**src/rtl/vin_freq_counter.sv**
```systemverilog
// vin_freq_counter: frequency-measuring VIN channel.
// Counts rising edges of one asynchronous VIN pin over a fixed gate window of
// GATE_CYCLES clk cycles and publishes the saturating count as processVariable,
// with a one-cycle update strobe and a sticky overflow flag per window.
// Optional build macro VIN_FILTER_EN inserts a FILTER_LEN-sample glitch filter
// between the synchroniser and the edge detector.
module vin_freq_counter #(
   parameter int WIDTH       = 16,
   parameter int GATE_CYCLES = 4800000,
   parameter int FILTER_LEN  = 4
) (
   input  logic             clk,
   input  logic             rst_n,
   input  logic             enable,
   input  logic             vin,
   output logic [WIDTH-1:0] processVariable,
   output logic             update,
   output logic             overflow
);

   localparam int               GC_W    = (GATE_CYCLES > 1) ? $clog2(GATE_CYCLES) : 1;
   localparam logic [GC_W-1:0]  GC_LAST = GC_W'(GATE_CYCLES - 1);
   localparam logic [WIDTH-1:0] EC_MAX  = {WIDTH{1'b1}};

   logic             r_s1;
   logic             r_s2;
   logic             r_lvl_d;
   logic             w_lvl;
   logic             w_edge;
   logic             w_term;
   logic [GC_W-1:0]  r_gc;
   logic [WIDTH-1:0] r_ec;
   logic             r_sat;
   logic [WIDTH-1:0] w_pv_next;
   logic             w_ov_next;

   // Two-flop synchroniser for the asynchronous VIN pin.
   always_ff @(posedge clk or negedge rst_n) begin
      if (!rst_n) begin
         r_s1 <= 1'b0;
         r_s2 <= 1'b0;
      end else begin
         r_s1 <= vin;
         r_s2 <= r_s1;
      end
   end

`ifdef VIN_FILTER_EN
   localparam int              FC_W    = $clog2(FILTER_LEN + 1);
   localparam logic [FC_W-1:0] FC_LAST = FC_W'(FILTER_LEN - 1);

   logic [FC_W-1:0] r_fc;
   logic            r_flt;

   // Accept a new level only after FILTER_LEN consecutive differing samples.
   always_ff @(posedge clk or negedge rst_n) begin
      if (!rst_n) begin
         r_fc  <= {FC_W{1'b0}};
         r_flt <= 1'b0;
      end else if (r_s2 == r_flt) begin
         r_fc  <= {FC_W{1'b0}};
      end else if (r_fc == FC_LAST) begin
         r_flt <= r_s2;
         r_fc  <= {FC_W{1'b0}};
      end else begin
         r_fc  <= r_fc + FC_W'(1);
      end
   end

   assign w_lvl = r_flt;
`else
   // FILTER_LEN only matters for the filtered build.
   localparam int filter_len_unused = FILTER_LEN;

   assign w_lvl = r_s2;
`endif

   // Previous level for rising-edge detection; runs regardless of enable.
   always_ff @(posedge clk or negedge rst_n) begin
      if (!rst_n) begin
         r_lvl_d <= 1'b0;
      end else begin
         r_lvl_d <= w_lvl;
      end
   end

   assign w_edge = w_lvl & ~r_lvl_d;
   assign w_term = (r_gc == GC_LAST);

   // Closing value of the window: an edge on the terminal cycle still counts.
   always_comb begin
      w_pv_next = r_ec;
      w_ov_next = r_sat;
      if (w_edge) begin
         if (r_ec == EC_MAX) begin
            w_ov_next = 1'b1;
         end else begin
            w_pv_next = r_ec + WIDTH'(1);
         end
      end else begin
         w_ov_next = r_sat;
      end
   end

   // Gate counter, edge counter and published result.
   always_ff @(posedge clk or negedge rst_n) begin
      if (!rst_n) begin
         r_gc            <= {GC_W{1'b0}};
         r_ec            <= {WIDTH{1'b0}};
         r_sat           <= 1'b0;
         processVariable <= {WIDTH{1'b0}};
         overflow        <= 1'b0;
         update          <= 1'b0;
      end else if (!enable) begin
         r_gc            <= {GC_W{1'b0}};
         r_ec            <= {WIDTH{1'b0}};
         r_sat           <= 1'b0;
         processVariable <= {WIDTH{1'b0}};
         overflow        <= 1'b0;
         update          <= 1'b0;
      end else if (w_term) begin
         r_gc            <= {GC_W{1'b0}};
         r_ec            <= {WIDTH{1'b0}};
         r_sat           <= 1'b0;
         processVariable <= w_pv_next;
         overflow        <= w_ov_next;
         update          <= 1'b1;
      end else begin
         r_gc            <= r_gc + GC_W'(1);
         update          <= 1'b0;
         if (w_edge) begin
            if (r_ec == EC_MAX) begin
               r_sat <= 1'b1;
            end else begin
               r_ec  <= r_ec + WIDTH'(1);
            end
         end
      end
   end

endmodule

```
**config.mk**
```make
export PLATFORM = asap7
export DESIGN_NAME = vin_freq_counter
export DESIGN_NICKNAME = d
export VERILOG_FILES = /design/src/rtl/vin_freq_counter.sv
export SDC_FILE = /design/constraint.sdc
export NUM_CORES = 1
export LEC_CHECK = 0
export ABC_AREA = 1
export BUFFER_PORTS_ARGS = -buffer_cell BUFx2_ASAP7_75t_R
export CAP_MARGIN = 5
export CELL_PAD_IN_SITES_DETAIL_PLACEMENT = 0
export CELL_PAD_IN_SITES_GLOBAL_PLACEMENT = 1
export CORE_AREA = 2 2 12.7 12.9
export CORNER = WC
export CTS_CLUSTER_DIAMETER = 40
export DETAILED_ROUTE_END_ITERATION = 6
export DIE_AREA = 0 0 14.7 14.9
export PLACE_DENSITY = 0.85
export SLEW_MARGIN = 20
export SYNTH_ARGS = -nofsm -noshare
export SYNTH_HDL_FRONTEND = slang
export SYNTH_SLANG_ARGS = --single-unit
```
**constraint.sdc**
```tcl
# times in ps, capacitances in fF
create_clock -name clk -period 435 [get_ports clk]
set_input_delay 21.75 -clock clk [delete_from_list [all_inputs] [get_ports clk]]
set_output_delay 21.75 -clock clk [all_outputs]
set_load 1 [all_outputs]
```
# Yosys cells after proc, flatten, opt, wreduce, memory -nomap -nowiden
# Index checks and enable logic that the tools add are counted.
word_totals:
  ff_bits: 61
  latchBits: 0
  mem_bits_rw: 0
  mem_bits_ro: 0
  inputBits: 4
  output_inout_bits: 18
  word_cells: 32
  mem_count: 0
op_classes:
  n_addsub: 2
  mul: 0
  div: 0
  order_cmp: 0
  n_eq_ne: 3
  shift: 0
  n_mux: 16
  bitwise_logic: 2
  reduce_logical: 0
ops:
  columns: ["cell", "count"]
  rows:
  - ["$mux W16", 6]
  - ["$mux W23", 2]
  - ["$add A23 B1 Y23 const B", 1]
  - ["$eq A23 B23 Y1 const B", 1]
  - ["$add A16 B1 Y16 const B", 1]
  - ["$eq A16 B16 Y1 const B", 1]
  - ["$mux W1", 8]
  - ["$ne A2 B1 Y1 const B", 1]
  - ["$and A1 B1 Y1", 1]
  - ["$not A1 Y1", 1]

# Logic depth before layout (Yosys ltp)
# Gate-level depths: netlist (run 1).
depth:
  depth_word: 5
  mapped_depth: 9
  depth_no_buf: 9

# Worst setup path after synthesis (run 1)
# No wires, ideal clock.
synth_timing:
  kind: "flip-flop to flip-flop"
  start: "reg r_ec[8]"
  end: "reg processVariable[11]"
  setup_ps: 40.8
  t_arrival_ps: 385.4
  required_time_ps: 394.2
  slack_ps: 8.8
  stages_incl_launch_ff: 8
  path_buffers: 0
  period_less_slack_ps: 426.2
  path_cell_list: "DFFASRHQNx1 -> NOR2x1 -> NAND2x1 -> NOR2x1 -> NAND2x2 -> NAND2x1 -> XNOR2x2 -> OAI21x1"
synth_via:
  elab_chain_len: 5
  word_cells_on_any_way: 6
  cone_classes: "1 x add/sub; 1 x eq/ne; 4 x mux"
synth_lines:
  columns: ["element", "line", "rtl"]
  rows:
  - ["from (decl)", "32", "logic [WIDTH-1:0] r_ec;"]
  - ["from (signal assigned)", "109", "r_ec <= {WIDTH{1'b0}};"]
  - ["from (signal assigned)", "116", "r_ec <= {WIDTH{1'b0}};"]
  - ["from (signal assigned)", "123", "r_ec <= {WIDTH{1'b0}};"]
  - ["$add A16 B1 Y16 / $eq A16 B16 Y1 (equally long branches)", "98, 95", null]
  - ["$mux W16 * (2 in series)", null, null]
  - ["$mux W16 *", "121", "end else if (w_term) begin"]
  - ["$mux W16 *", "114", "end else if (!enable) begin"]
  - ["to (signal assigned)", "111", "processVariable <= {WIDTH{1'b0}};"]
  - ["to (signal assigned)", "118", "processVariable <= {WIDTH{1'b0}};"]
  - ["to (signal assigned)", "125", "processVariable <= w_pv_next;"]
  - ["to (decl)", "16", "output logic [WIDTH-1:0] processVariable,"]
# Mark *: on every way between the ends. The rest lies on a longest branch, timed or not. The select of a mux whose other input is x is not followed.
# A chain may end at the register's enable or synchronous reset.

# Worst setup path in the final report (run 1)
layout_timing:
  start: "reg r_gc[0]"
  end: "reg processVariable[12]"
layout_via:
  elab_chain_len: 2
layout_lines:
  columns: ["element", "line", "rtl"]
  rows:
  - ["from (decl)", "31", "logic [GC_W-1:0] r_gc;"]
  - ["from (signal assigned)", "108", "r_gc <= {GC_W{1'b0}};"]
  - ["from (signal assigned)", "115", "r_gc <= {GC_W{1'b0}};"]
  - ["from (signal assigned)", "122", "r_gc <= {GC_W{1'b0}};"]
  - ["$eq A23 B23 Y1", "88", "assign w_term = (r_gc == GC_LAST);"]
  - ["$ne A2 B1 Y1 (no line)", null, null]
# Every way passes these cells.

==> results of run 1 <==
-- repair_timing --
item | in CTS | in global routing
hold endpoints to repair | 44 | 4
setup buffers | 0 | 3
setup endpoints to repair | 0 | 23
resized for setup | 0 | 5
hold buffers | 7 | 1
-- flip-flops by register name (all words and copies together), names as in the netlist --
| register | cells |
|---|---|
| overflow | 1 |
| r_s2 | 1 |
| r_sat | 1 |
| r_lvl_d | 1 |
| update | 1 |
| r_gc | 23 |
| processVariable | 16 |
| r_ec | 16 |
| r_s1 | 1 |
-- cell usage in the layout, fill, tap and decap left out, drive strengths merged --
master	instances
NOR2	55
AO21	9
OA21	2
BUF	78
TIEHI	61
OAI21	32
OA211	1
AOI211	1
DFFASRHQN	61
AOI21	13
INV	65
OR4	3
NAND2	59
AND4	3
XOR2	3
NOR3	1
AND2	15
AND3	20
NAND3	8
OR2	1
XNOR2	4
-- stage by stage --
stage          cell area, um^2  power (mW)  cells
6_report                 61.51      0.1850    573
5_1_grt                  61.51      0.1922    573
4_1_cts                  60.67      0.1857    567
3_5_place_dp             58.55     0.09143    545
3_3_place_gp             58.55     0.09129    545
2_1_floorplan            53.06     0.08720    421
-- metal layers --
metal	part of all wire, %	global-route usage (%)	vias up	wire length (um)
M2	39	10.82	1811	336
M5	1.8	1.375	0	15
M3	53	10.60	92	452
M4	5.6	1.437	23	48
M1	-	-	1313	-
M7	0	0	-	0
M6	0	0	0	0
-- area by class of cell --
cell class / instances / area, um^2
fill: 598 / 50.51
multi-input combinational: 230 / 23.79
sequential: 61 / 23.12
timing repair buffer: 66 / 5.249
inverter: 62 / 2.799
tie: 61 / 2.668
tap: 78 / 2.274
clock buffer: 12 / 1.371
clock inverter: 3 / 0.2333
-- power groups by stage --
stage               logic (mW)  clock network (mW)  registers (mW)
global route            0.0178              0.0997          0.0746
detailed placement      0.0147                   0          0.0767
finish                  0.0166              0.0937          0.0746
CTS                     0.0155              0.0956          0.0746
floorplan               0.0104                   0          0.0768
global placement        0.0146                   0          0.0767
-- final timing paths --
path,start,to,cells past startpoint
max,r_gc[0],processVariable[12],8
min,enable,r_gc[20],4
max reg2reg,r_gc[0],processVariable[12],8
min reg2reg,r_s1,r_s2,1
max in group asynchronous,rst_n,r_gc[8],7
min in group asynchronous,rst_n,update,5
-- cells by family (layout without fill, tap and decap cells) --
logic type	Yosys count	in the layout	share of synthesized area, %
AOI/OAI and AO/OA	58	58	12.95
xor gates and xnor gates	7	7	2.255
buffers and inverters	69	143	7.112
DFF	61	61	45.85
other	1	61	0.08673
and+or+nand+nor	165	165	31.74
-- worst max-delay path, stage by stage, from the launching register on --
cell and delay, ps:
DFFASRHQNx1 112, NOR2x2 28, AND2x4 38, NAND2x2 26
NOR2x1 21, AOI21x1 37, BUFx5 74, NAND2x1 27
OAI21x1 15
==> flow_summary.yaml, run 1 <==
routing:
  post_drt_wl_per_cell_um: 1.487
  dr_total_vias: 3239
  post-route-drc-count: 0
  drtIter0Drc: 22
  first_pass_iters: 2
  antenna_left: 0
  via_per_inst: 5.653
  wl_um: 852
cells_and_area:
  layout-drive-gt1-share_pct: 25.05
  nNetsFinal: 495
  area_growth_pct: 21.97
  fin_util_pct: 54.91
  num_antenna_cells: 0
sta:
  finalHoldViolations: 0
  slew_headroom_pct: 62.71
  fin_ws_ps: 20.37
  setup_tns_ps: 0
  period_needed_ps: 414.6
  drv_slew: 0
  rsz0062_at_grt: "no"
  tightest_slew_ps: 119.3
  timing.hold.ws_ps: 5.369
  skew_ps: 7.156
  fmax_mhz: 2412
  setup_violations: 0
  post-route-period-util_pct: 95.32
synth:
  ys_top_cells_by_area: "DFFASRHQNx1, NAND2x1, NOR2x1"
  ys.flop_type: "DFFASRHQNx1"
  ys_top_cells_by_count: "DFFASRHQNx1, INVx1, NAND2x1"
  yosysWarnings: 1
  synth.most_common_cell: "DFFASRHQNx1"
  yosysTopAreaCellShare_pct: 45.85
  netlist_instances: 361
  synth_cell_type_count: 30
  syn-cell-area_um2: 50.43
  yosysSeqAreaShare_pct: 45.85
  async_flop_share_pct: 100.0
  synth_top_area_cell: "DFFASRHQNx1"
  syn_avg_cell_area_um2: 0.1397
  ys_ff_latch: 61
power_and_ir_drop:
  comb_power_share_pct: 9.0
  p_int_mw: 0.1248
  power.share.clock_pct: 50.7
  swShare_pct: 32.17
  p_per_area_nw_per_um2: 3007
  leakagePower_nw: 642.4
  vdd_drop_max_mv: 1.324
  seq_power_share_pct: 40.3
  power_switching_mw: 0.05952
critical_path:
  rrSetupSlack_ps: 20
  cp.required_ps: 491
  crit_type: "reg2reg"
  critPathLaunchType: "flop"
  cp_data_arrival_time_ps: 470
  cp-end-kind: "flop"
  crit_fanout: 20
placement:
  pre_cts_ws_ps: 7.170
  dp_hpwl_um: 631.3
  portBuffers: 21
  place_congestion: 0.5214
global_route:
  track_usage_pct: 5.002
  grt_pass1_vias: 3207
  grt.overflow.total: 0
  grt_max_degree: 36
  grt_first_pass_wirelength_mm: 1.457
floorplanning:
  fp.coreArea_um2: 112.0
  io_pins: 22
  die_x_um: 14.70
  dieArea_um2: 219.0
  start_util_pct: 45.02
  fp.dieH_um: 14.90
  core.rowCount: 39
clock_network:
  clock_sinks: 61
  clkTransAtPathRegs_ps: 32
  cts_tree: "built"
  cts_root_buf: "BUFx4"
  cts_made_buffers: 9
  cts_htree_levels: 3
  clk_latency_ps: 90
  cts_buffer_depth: 2
flow_run:
  cap_violations: 0
run_status:
  outcome: "finished, final reports clean"
hold_path:
  hp-class: "in2reg"
No activity file was read; power rests on OpenSTA's default activity.
==> run 2: changes to the inputs <==
--- a/config.mk
+++ b/config.mk
@@ -16,6 +16,7 @@
 export DETAILED_ROUTE_END_ITERATION = 6
 export DIE_AREA = 0 0 14.7 14.9
 export PLACE_DENSITY = 0.85
+export REMOVE_ABC_BUFFERS = 1
 export SLEW_MARGIN = 20
 export SYNTH_ARGS = -nofsm -noshare
 export SYNTH_HDL_FRONTEND = slang
==> constraint.sdc (replaced) <==
# times in ps, capacitances in fF
create_clock -name clk -period 435 [get_ports clk]
set_input_delay 87 -clock clk [delete_from_list [all_inputs] [get_ports clk]]
set_output_delay 87 -clock clk [all_outputs]
set_load 1 [all_outputs]
==> run 2 against run 1 <==
Effect of this change:
- via count rose by 1.2%
- total power rose by 9.6%
- utilization fell by 0.64 points
- largest cell class unchanged
==> flow_summary.yaml, run 2 (same netlist as run 1, synthesis figures left out) <==
sta:
  fin_ws_ps: 18.63
  drv_slew: 0
  skew_ps: 5.961
  slew_headroom_pct: 63.46
  post-route-period-util_pct: 95.72
  period_needed_ps: 416.4
  fmax_mhz: 2402
  tightest_slew_ps: 116.9
  rsz0062_at_grt: "no"
  setup_violations: 0
  finalHoldViolations: 0
floorplanning:
  core.rowCount: 39
  io_pins: 22
  dieArea_um2: 219.0
  die_x_um: 14.70
  fp.dieH_um: 14.90
  start_util_pct: 45.02
  fp.coreArea_um2: 112.0
routing:
  wl_um: 851
  drtIter0Drc: 60
  via_per_inst: 5.831
  post_drt_wl_per_cell_um: 1.514
  first_pass_iters: 3
  dr_total_vias: 3277
  antenna_left: 0
  post-route-drc-count: 0
cells_and_area:
  largest_reg_flops: 23
  reg_top3: "r_gc (23), processVariable (16), r_ec (16)"
  num_antenna_cells: 0
  layout_common_cells: "DFFASRHQNx1, TIEHIx1, INVx1, NAND2x1, BUFx2"
  fin_cells: 562
  layout-drive-gt1-share_pct: 23.14
  fillers: 626
  nNetsFinal: 483
  area_growth_pct: 20.56
  largest_register: "r_gc"
  finalInstanceArea_um2: 60.80
clock_network:
  clock_sinks: 61
  postCtsSetupRepairBufs: 0
  cts_buffer_depth: 2
  cts_made_buffers: 9
  clk_latency_ps: 89
  cts_root_buf: "BUFx4"
  cts_tree: "built"
  clkTransAtPathRegs_ps: 32
  cts_htree_levels: 3
hold_path:
  whs_endpoint: "r_s1"
  hp-class: "in2reg"
  hold_start: "vin"
  hold_depth: 2
global_route:
  grt_max_degree: 41
  track_usage_pct: 4.877
  grt_first_pass_wirelength_mm: 1.409
  grt.overflow.total: 0
  grt_pass1_vias: 3101
placement:
  pre_cts_ws_ps: 23.03
  place_congestion: 0.5298
  dpl.cell_count: 544
  place_area_um2: 58.55
  portBuffers: 21
  dp_hpwl_um: 657.2
power_and_ir_drop:
  vdd_drop_max_mv: 1.490
  leakagePower_nw: 630.8
  power_mw: 0.2027
  p_per_area_nw_per_um2: 3335
critical_path:
  rr_worst_depth: 7
  cp-end-kind: "flop"
  worstReg2RegEnd: "processVariable[11]"
  cp.required_ps: 491
  critPathLaunchType: "flop"
  crit_fanout: 7
  rr_startpoint: "r_ec[1]"
  rrSetupSlack_ps: 19
  cp_data_arrival_time_ps: 472
  crit_type: "reg2reg"
run_status:
  outcome: "finished, final reports clean"
flow_run:
  cap_violations: 0
==> run 2: changes by cell type in the layout (fill, tap and decap cells not counted), sizes merged <==
cell / delta
BUF: -9
INV: -2
==> run 2: metrics by stage <==
stage               setup TNS (ps)  util, %  hold WS [ps]
floorplan                    -3854        -         58.75
global placement                 0    52.27         68.40
detailed placement               0    52.27         70.62
CTS                              0    54.22         19.09
global route                     0    54.28         14.62
finish                           0    54.28         22.47
==> run 2: worst max-delay path, cell delays in order, from the launching register on <==
cell and delay (ps):
DFFASRHQNx1 110, NOR2x1 32, NAND2x1 31, NOR2x2 47, NAND2x2 36, NAND2x1 37, XNOR2x2 68, OAI21x1 21
==> run 2: layout make-up <==
type	count	area, um^2	area share (%)
timing repair buffer	54	4.155	6.835
inverter	62	2.799	4.604
clock inverter	1	0.08748	0.1439
clock buffer	15	1.954	3.213
sequential	61	23.12	38.03
tie	61	2.668	4.388
multi-input combinational	230	23.74	39.04
tap	78	2.274	3.741
==> run 2: how the worst max path moves through the flow <==
stage	from	to	slack, ps	depth (start not counted)
floorplan	r_gc[14]	r_gc[16]	-147	7
global placement	r_gc[0]	r_gc[9]	28	7
detailed placement	r_gc[0]	r_gc[9]	23	7
CTS	r_ec[1]	processVariable[13]	17	8
global route	r_ec[1]	processVariable[10]	0.2	8
finish	r_ec[1]	processVariable[11]	19	7
==> run 2: power breakdown <==
| part | internal, mW | switching [mW] | total [mW] |
|---|---|---|---|
| Clock | 0.0662 | 0.0467 | 0.113 |
| Combinational | 0.00328 | 0.0114 | 0.0152 |
| Sequential | 0.0737 | 0.000853 | 0.0746 |
| Total | 0.143 | 0.0590 | 0.203 |
==> run 2: timing repair <==
action,in CTS,in global routing
hold buffers,2,0
gates resized for setup,0,1
hold endpoints to repair,4,0
endpoints found under the setup margin,0,1
==> run 2: metal layers <==
layer | vias to the layer above | track usage [%] | wire, um
M4 | 24 | 1.219 | 48
M1 | 1289 | - | -
M6 | 0 | 0 | 0
M3 | 106 | 10.17 | 448
M7 | - | 0 | 0
M2 | 1858 | 10.66 | 335
M5 | 0 | 1.628 | 19
==> run 3: changes to the inputs <==
--- a/config.mk
+++ b/config.mk
@@ -16,7 +16,6 @@
 export DETAILED_ROUTE_END_ITERATION = 6
 export DIE_AREA = 0 0 14.7 14.9
 export PLACE_DENSITY = 0.85
-export REMOVE_ABC_BUFFERS = 1
 export SLEW_MARGIN = 20
 export SYNTH_ARGS = -nofsm -noshare
 export SYNTH_HDL_FRONTEND = slang
==> run 3 against run 2 <==
Effect of this change:
- die area unchanged
- via count down 4.1%
- critical endpoint is now processVariable[3]
- worst hold slack worse by 21 ps
- cell count decreased by 0.53%
- critical path type unchanged
- total power down 1.9%
- clock power decreased by 4%
- largest power group unchanged
- cell area decreased by 0.29%
==> flow_summary.yaml, run 3 (same netlist as run 1, synthesis figures left out) <==
floorplanning:
  fp.coreArea_um2: 112.0
  fp.dieH_um: 14.90
  io_pins: 22
  start_util_pct: 45.02
  core.rowCount: 39
  dieArea_um2: 219.0
  die_x_um: 14.70
cells_and_area:
  num_antenna_cells: 0
  nNetsFinal: 480
  layout-drive-gt1-share_pct: 23.28
  reg_top3: "r_gc (23), processVariable (16), r_ec (16)"
  finalInstanceArea_um2: 60.62
  fin_util_pct: 54.12
  fin_cells: 559
  area_growth_pct: 20.21
  layout_common_cells: "DFFASRHQNx1, TIEHIx1, INVx1, NAND2x1, BUFx2"
  largest_register: "r_gc"
  largest_reg_flops: 23
critical_path:
  path_delay_family: "simple AND/OR/NAND/NOR gates"
  critical-path-max-stage-delay_ps: 104
  crit_fanout: 16
  worstPathCellList: "NOR2x1 > AND3x1 > NAND2x2 > NOR2x1 > AOI21x1 > BUFx4f > NAND2x1 > OAI21x1"
  crit_type: "reg2reg"
  cp-end-kind: "flop"
  cp.required_ps: 491
  worst-path-buf-inv: 1
  crit_top_cell: "NOR2x1"
  critPathLaunchType: "flop"
  cp_slowest_cell: "DFFASRHQNx1"
  cp_data_arrival_time_ps: 473
placement:
  dp_hpwl_um: 648.2
  dpl.cell_count: 539
  pre_cts_ws_ps: 16.29
  portBuffers: 21
  place_area_um2: 58.09
  place_congestion: 0.5338
global_route:
  grt_first_pass_wirelength_mm: 1.439
  grt.overflow.total: 0
  track_usage_pct: 4.908
  grt_pass1_vias: 3170
  grt_max_degree: 39
sta:
  timing.hold.ws_ps: 1.790
  rsz0062_at_grt: "no"
  skew_ps: 6.602
  tightest_slew_ps: 119.0
  fin_ws_ps: 18.74
  period_needed_ps: 416.3
  fmax_mhz: 2402
  setup_tns_ps: 0
  post-route-period-util_pct: 95.69
  finalHoldViolations: 0
  drv_slew: 0
  slew_headroom_pct: 62.80
  setup_violations: 0
clock_network:
  cts_htree_levels: 3
  clock_sinks: 61
  clk_latency_ps: 90
  cts_tree: "built"
  cts_made_buffers: 9
  cts_buffer_depth: 2
  cts_root_buf: "BUFx4"
  clkTransAtPathRegs_ps: 33
power_and_ir_drop:
  vdd_drop_max_mv: 1.469
  leakagePower_nw: 622.4
  power_mw: 0.1988
  p_per_area_nw_per_um2: 3280
routing:
  wl_um: 841
  route.m4.wl_um: 50
  via_per_inst: 5.621
  drtIter0Drc: 75
  post-route-drc-count: 0
  antenna_left: 0
  dr.max_layer_used: "M5"
  post_drt_wl_per_cell_um: 1.504
  route.m3.wl_um: 458
  first_pass_iters: 3
  drt-m2-wl_um: 318
  dr_total_vias: 3142
run_status:
  outcome: "finished, final reports clean"
flow_run:
  cap_violations: 0
hold_path:
  hp-class: "in2async"
[run 3: cell count changes in the layout (fill, tap and decap cells not counted), sizes merged]
cell and delta:
BUF -4, INV +1
[run 3: path summary, 6_finish.rpt]
kind,endpoint,slack (ps),cells after the start,start
max,processVariable[3],19,8,r_gc[5]
min,update,2,1,rst_n
max reg2reg,processVariable[3],19,8,r_gc[5]
min reg2reg,r_s2,68,1,r_s1
max in group asynchronous,r_gc[0],290,2,rst_n
min in group clk,r_s1,23,2,vin
[run 3: per-layer routing]
metal | vias up | global-route usage, %
M3 | 91 | 10.80
M5 | 0 | 1.104
M2 | 1745 | 10.18
M6 | 0 | 0
M1 | 1284 | -
M4 | 22 | 1.601
M7 | - | 0
[run 3: worst register-to-register path, stage delays in order, from the launching register on]
cell	delay (ps)
DFFASRHQNx1	104
NOR2x1	40
AND3x1	40
NAND2x2	28
NOR2x1	22
AOI21x1	38
BUFx4f	64
NAND2x1	31
OAI21x1	15
[run 3: repair_timing]
| item | in CTS | in global routing |
|---|---|---|
| hold endpoints to repair | 1 | 0 |
| setup endpoints to repair | 0 | 21 |
| setup buffers | 0 | 3 |
| gates resized for setup | 0 | 6 |
| hold buffers | 1 | 0 |
[run 3: where the power goes]
group	total [mW]	leakage, nW	internal, mW	switching (mW)
combinational	0.0151	476	0.00319	0.0114
clock	0.109	34.4	0.0621	0.0471
sequential	0.0746	112	0.0737	0.000874
total	0.199	622	0.139	0.0593
[run 3: cell type report]
class	instances	area, um^2
clock buffers	14	1.823
clock inverters	2	0.1458
fillers	633	51.39
inverters	62	2.799
multi-input cells	230	23.91
flip-flops and latches	61	23.12
well taps	78	2.274
tie cells	61	2.668
repair buffers	51	3.878
